--- src/rtl/fifo_rd_pack32.sv ---
// Read-side consumer of the dual-clock FIFO: pops DSIZE-bit words, packs word
// pairs into 2*DSIZE-bit beats and presents them through a 2-entry valid/ready queue.
module fifo_rd_pack32 #(
  parameter int DSIZE = 16,
  parameter int CNTW  = 16
) (
  input  logic                 rclk,
  input  logic                 rrst_n,
  input  logic                 rempty,
  input  logic [DSIZE-1:0]     rdata,
  output logic                 rinc,
  input  logic                 flush,
  output logic [2*DSIZE-1:0]   out_data,
  output logic [1:0]           out_keep,
  output logic                 out_valid,
  input  logic                 out_ready,
  output logic [CNTW-1:0]      beat_cnt,
  output logic                 busy
);

  logic [DSIZE-1:0]   r_acc;
  logic               r_acc_v;
  logic [2*DSIZE-1:0] r_q_data [2];
  logic [1:0]         r_q_keep [2];
  logic               r_rd_ptr;
  logic               r_wr_ptr;
  logic [1:0]         r_q_count;
  logic               r_flush_pend;
  logic [CNTW-1:0]    r_beat_cnt;

  logic               w_q_full;
  logic               w_q_nempty;
  logic               w_pop;
  logic               w_deq;
  logic               w_enq_pair;
  logic               w_enq_flush;
  logic               w_enq;
  logic [2*DSIZE-1:0] w_enq_data;
  logic [1:0]         w_enq_keep;

  // Pop decision uses registered state only, so out_ready never reaches rinc.
  assign w_q_full    = (r_q_count == 2'd2);
  assign w_q_nempty  = (r_q_count != 2'd0);
  assign w_pop       = !rempty && !r_flush_pend && !(r_acc_v && w_q_full);
  assign w_deq       = w_q_nempty && out_ready;
  assign w_enq_pair  = w_pop && r_acc_v;
  assign w_enq_flush = r_flush_pend && r_acc_v && !w_q_full;
  assign w_enq       = w_enq_pair || w_enq_flush;

  // Select the beat being enqueued: completed pair or half-filled flush beat.
  always_comb begin
    w_enq_data = {rdata, r_acc};
    w_enq_keep = 2'b11;
    if (w_enq_flush) begin
      w_enq_data = {{DSIZE{1'b0}}, r_acc};
      w_enq_keep = 2'b01;
    end else begin
      w_enq_data = {rdata, r_acc};
      w_enq_keep = 2'b11;
    end
  end

  // Holds the first word of a pair until its partner is popped or a flush drains it.
  always_ff @(posedge rclk or negedge rrst_n) begin
    if (!rrst_n) begin
      r_acc   <= {DSIZE{1'b0}};
      r_acc_v <= 1'b0;
    end else if (w_pop) begin
      if (!r_acc_v) begin
        r_acc   <= rdata;
        r_acc_v <= 1'b1;
      end else begin
        r_acc_v <= 1'b0;
      end
    end else if (w_enq_flush) begin
      r_acc_v <= 1'b0;
    end
  end

  // A new pulse always wins over clearing; pending flush waits while the queue is full.
  always_ff @(posedge rclk or negedge rrst_n) begin
    if (!rrst_n) begin
      r_flush_pend <= 1'b0;
    end else if (flush) begin
      r_flush_pend <= 1'b1;
    end else if (r_flush_pend && (!r_acc_v || w_enq_flush)) begin
      r_flush_pend <= 1'b0;
    end
  end

  // Two-entry in-order output queue.
  always_ff @(posedge rclk or negedge rrst_n) begin
    if (!rrst_n) begin
      for (int i = 0; i < 2; i++) begin
        r_q_data[i] <= {(2*DSIZE){1'b0}};
        r_q_keep[i] <= 2'b00;
      end
      r_rd_ptr  <= 1'b0;
      r_wr_ptr  <= 1'b0;
      r_q_count <= 2'd0;
    end else begin
      if (w_enq) begin
        r_q_data[r_wr_ptr] <= w_enq_data;
        r_q_keep[r_wr_ptr] <= w_enq_keep;
        r_wr_ptr           <= !r_wr_ptr;
      end
      if (w_deq) begin
        r_rd_ptr <= !r_rd_ptr;
      end
      case ({w_enq, w_deq})
        2'b10:   r_q_count <= r_q_count + 2'd1;
        2'b01:   r_q_count <= r_q_count - 2'd1;
        default: r_q_count <= r_q_count;
      endcase
    end
  end

  // Accepted-beat counter, wraps naturally.
  always_ff @(posedge rclk or negedge rrst_n) begin
    if (!rrst_n) begin
      r_beat_cnt <= {CNTW{1'b0}};
    end else if (w_deq) begin
      r_beat_cnt <= r_beat_cnt + CNTW'(1);
    end
  end

  assign rinc      = w_pop;
  assign out_valid = w_q_nempty;
  assign out_data  = r_q_data[r_rd_ptr];
  assign out_keep  = r_q_keep[r_rd_ptr];
  assign beat_cnt  = r_beat_cnt;
  assign busy      = r_acc_v || w_q_nempty || r_flush_pend;

endmodule

--- config.mk ---
export PLATFORM = asap7
export DESIGN_NAME = fifo_rd_pack32
export DESIGN_NICKNAME = d
export VERILOG_FILES = /design/src/rtl/fifo_rd_pack32.sv
export SDC_FILE = /design/constraint.sdc
export NUM_CORES = 1
export LEC_CHECK = 0
export BUFFER_PORTS_ARGS = -buffer_cell BUFx2_ASAP7_75t_R
export CAP_MARGIN = 20
export CELL_PAD_IN_SITES_DETAIL_PLACEMENT = 1
export CELL_PAD_IN_SITES_GLOBAL_PLACEMENT = 2
export CORE_MARGIN = 1.2
export CORE_UTILIZATION = 38
export CORNER = TC
export CTS_CLUSTER_DIAMETER = 40
export CTS_CLUSTER_SIZE = 16
export DETAILED_ROUTE_END_ITERATION = 8
export GPL_TIMING_DRIVEN = 0
export HOLD_SLACK_MARGIN = 10.0
export PLACE_DENSITY_LB_ADDON = 0.08
export SLEW_MARGIN = 20
export SYNTH_ARGS = -nofsm -noshare
export SYNTH_HDL_FRONTEND = slang
export SYNTH_SLANG_ARGS = --single-unit
--- constraint.sdc ---
# times in ps, capacitances in fF
create_clock -name rclk -period 610 [get_ports rclk]
set_input_delay 91.5 -clock rclk [delete_from_list [all_inputs] [get_ports rclk]]
set_output_delay 91.5 -clock rclk [all_outputs]
set_load 5 [all_outputs]
==> flow_metrics.env <==
export IMPL_storage_element_area_sq_um=40.2
export IMPL_avgRoutedWirePerCell_microns=2.12
export IMPL_synth_fa_ha_area_share_pct=0
export IMPL_vias_in_the_first_global_route=5013
export IMPL_post_synth_num_cell_types=24
export IMPL_synthMostInstantiatedCell="DFFASRHQNx1_ASAP7_75t_R"
export IMPL_worst_ep_required_time_ps=519
export IMPL_clock_tree_from_tritoncts="built"
export IMPL_grt_first_pass_wirelength_microns=2680
export IMPL_overall_die_area_sq_um=272
export IMPL_top_fanout_value_on_the_critical_path=10
export IMPL_layout_drive_gt1_share_pct=31.2
export IMPL_post_synthesis_sequential_area_ratio_pct=53.3
export IMPL_via_per_inst=6.31
export IMPL_global_route_overflow_total=0
export IMPL_grt_use_total_pct=7.89
export IMPL_worstMarginPinSlew_ps=90.5
export IMPL_start_util_pct=39.0
export IMPL_setup_viol=0
export IMPL_sequentialPowerShare_pct=36.4
export IMPL_cts_hold_buffers_added=0
export IMPL_fin_crit_ps=398
export IMPL_combPwrFrac_pct=55.1
export IMPL_clock_pin_slew_on_the_worst_setup_and_hold_paths_ps=29
export IMPL_placeableCoreArea_sq_um=193
export IMPL_syn_mean_instance_area_sq_um=0.148
export IMPL_maxClockFrequency_ghz=2.51
export IMPL_dp_final_hpwl_microns=1240
export IMPL_layout_setup_ws_ps=212
export IMPL_synth_flop_cell="DFFASRHQNx1_ASAP7_75t_R"
export IMPL_postCtsSetupRepairBufs=0
export IMPL_endpoint_kind="primary output"
export IMPL_clock_skew_ps=4.76
export IMPL_synth_cells=509
export IMPL_yosys_area_top_type="DFFASRHQNx1_ASAP7_75t_R"
export IMPL_drc_errors=0
export IMPL_synth_area_top_cells="DFFASRHQNx1_ASAP7_75t_R (53%), OA21x2_ASAP7_75t_R (6.9%), NAND2x1_ASAP7_75t_R (5.9%)"
export IMPL_power_static_leakage_uw=0.0590
export IMPL_critPathKind="reg -> out"
export IMPL_boundaryPins=74
export IMPL_gp_routability_congestion=0.531
export IMPL_power_switching_uw=466
export IMPL_dr_total_vias=5064
export IMPL_yosysWarnings=1
export IMPL_internal_pwr_total_uw=639
export IMPL_die_width_microns=16.5
export IMPL_timing_slew_headroom_pct=71.7
export IMPL_period_share_pct=65.2
export IMPL_run_status="completed"
export IMPL_ys_top_cells_by_count="DFFASRHQNx1_ASAP7_75t_R (106), INVx1_ASAP7_75t_R (75), NAND2x1_ASAP7_75t_R (51), OA21x2_ASAP7_75t_R (51), AO21x1_ASAP7_75t_R (49)"
export IMPL_powerDensity_nw_per_um2=12200
export IMPL_hp_class="in -> async"
export IMPL_firstDrtPassIters=4
export IMPL_synth_compound_area_share_pct=17.1
export IMPL_xor_and_xnor_area_share_after_synthesis_pct=3.71
export IMPL_net_total_in_the_final_layout=721
export IMPL_cts_h_tree_depth=3
export IMPL_pre_cts_worst_setup_slack_ps=285
export IMPL_io_buffer_count=73
export IMPL_max_vdd_ir_drop_mv=2.39
export IMPL_syn_cell_area_sq_um=75.5
export IMPL_setup_tns_ps=0
export IMPL_n_fill_cell=1310
export IMPL_cts_root_buf="BUFx4_ASAP7_75t_R"
export IMPL_detail_route_wirelength_microns=1700
export IMPL_synth_simple_area_share_pct=17.6
export IMPL_floorplan_die_height_microns=16.5
export IMPL_hold_viol_final=0
export IMPL_power_share_switching_pct=42.2
export IMPL_finalMaxSlewViolations=0
export IMPL_clock_latency_ps=66
export IMPL_cts_buffers_inserted=9
export IMPL_ys_async_sr_fraction_pct=100
export IMPL_dominant_combinational_cell_family_by_area_after_synthesis="simple AND/OR/NAND/NOR gates"
export IMPL_clkSinkCount=106
export IMPL_cp_arrival_ps=306
export IMPL_area_growth_pct=19.8
export IMPL_rsz0062_at_grt="false"
export IMPL_critPathLaunchType="flip-flop"
export IMPL_grt_start_max_net_pins=42
export IMPL_power_frac_clock_pct=8.5
export IMPL_postRouteAntennaNets=0
export IMPL_max_clock_path_buffers=2
export IMPL_cts_resized=0
export IMPL_antenna_diode_count=0
export IMPL_combined_area_of_the_multi_input_logic_cells_sq_um=29.0
export IMPL_row_count=51
export IMPL_drt_first_iter_violations=68
export IMPL_yosys_register_bits=106
export IMPL_cap_violations=0
export IMPL_synth_top_cell_area_share_pct=53.3
[cell type report]
type | count | share of cell area, %
Clock inverter | 1 | 0.0807
Multi-Input combinational cell | 296 | 32.0
Inverter | 75 | 3.63
Tap cell | 102 | 3.29
Clock buffer | 11 | 1.18
Tie cell | 106 | 5.13
Sequential cell | 106 | 44.5
Buffer | 31 | 3.31
Timing Repair Buffer | 75 | 6.89
[logic make-up after synthesis]
group | Yosys count
AND/OR/NAND/NOR | 150
AO/OA/AOI/OAI | 129
flip-flops | 106
buffers and inverters | 106
XOR/XNOR | 17
other | 1
[worst max-delay path, stage by stage (launching register included)]
cell and delay, ps:
DFFASRHQNx1_ASAP7_75t_R 57, BUFx2_ASAP7_75t_R 27, BUFx2_ASAP7_75t_R 45, BUFx2_ASAP7_75t_R 46
OA21x2_ASAP7_75t_R 32, BUFx2_ASAP7_75t_R 27
[state kept, by name, summed over array words and instances, names as in the netlist, 2 cells and up]
register	count
r_q_data	64
r_q_keep	4
r_q_count	2
r_acc	16
beat_cnt	16
[stage by stage]
step           hold WS (ps)  util (%)  power [uW]  area (sq um)  cells
6_report               31.1      46.7        1110          90.4    803
5_1_grt                28.0      46.7        1150          90.4    803
4_1_cts                31.0      46.7        1120          90.4    803
3_5_place_dp           58.4      46.2        1020          89.2    791
3_3_place_gp           56.9      45.7        1020          88.3    789
2_1_floorplan          54.7         -         889          80.0    614
[routing by layer]
metal | wire length (microns) | up-vias | GRT usage (%)
M2 | 704 | 2922 | 18.7
M4 | 110 | 50 | 1.91
M6 | 0 | 0 | 0
M7 | 0 | - | 0
M5 | 59 | 0 | 2.47
M3 | 828 | 207 | 15.5
M1 | - | 1885 | -
[power groups by stage]
stage,Combinational (uW),Clock (uW),Sequential (uW)
final,609,94.4,402
after global routing,641,103,409
after CTS,617,96.5,403
after detailed placement,614,0,410
after global placement,607,0,409
after floorplan,490,0,400
[final timing paths]
| path | startpoint | end | slack (ps) | cells past startpoint |
|---|---|---|---|---|
| worst max-delay path | r_rd_ptr | out_data[16] | 212 | 5 |
| worst max register to register | r_q_count[0] | r_q_data[19] | 337 | 6 |
| max in group asynchronous | rrst_n | r_q_data[49] | 489 | 2 |
| min in group rclk | flush | r_flush_pend | 39 | 2 |
| worst min register to register | r_q_keep[2] | r_q_keep[2] | 56 | 1 |
| worst min-delay path | rrst_n | r_q_data[10] | 31 | 1 |
[layout by cell type (no fill, tap or decap), types with 3 or more instances in the layout]
cell type | netlist | routed
OAI21x1_ASAP7_75t_R | 3 | 3
NOR2x1_ASAP7_75t_R | 17 | 17
BUFx6f_ASAP7_75t_R | 4 | 4
OR2x2_ASAP7_75t_R | 5 | 5
AND3x1_ASAP7_75t_R | 35 | 35
BUFx4_ASAP7_75t_R | 0 | 10
AO21x1_ASAP7_75t_R | 49 | 49
NAND2x1_ASAP7_75t_R | 51 | 51
DFFASRHQNx1_ASAP7_75t_R | 106 | 106
XNOR2x1_ASAP7_75t_R | 5 | 5
AO21x2_ASAP7_75t_R | 4 | 4
BUFx2_ASAP7_75t_R | 21 | 95
AOI21x1_ASAP7_75t_R | 17 | 17
OR3x1_ASAP7_75t_R | 8 | 8
AND2x2_ASAP7_75t_R | 24 | 24
OA211x2_ASAP7_75t_R | 3 | 3
OA21x2_ASAP7_75t_R | 51 | 51
BUFx3_ASAP7_75t_R | 4 | 4
TIEHIx1_ASAP7_75t_R | 1 | 106
OR4x1_ASAP7_75t_R | 9 | 9
INVx1_ASAP7_75t_R | 75 | 75
XNOR2x2_ASAP7_75t_R | 12 | 12
(Power assumes the default switching activity.)
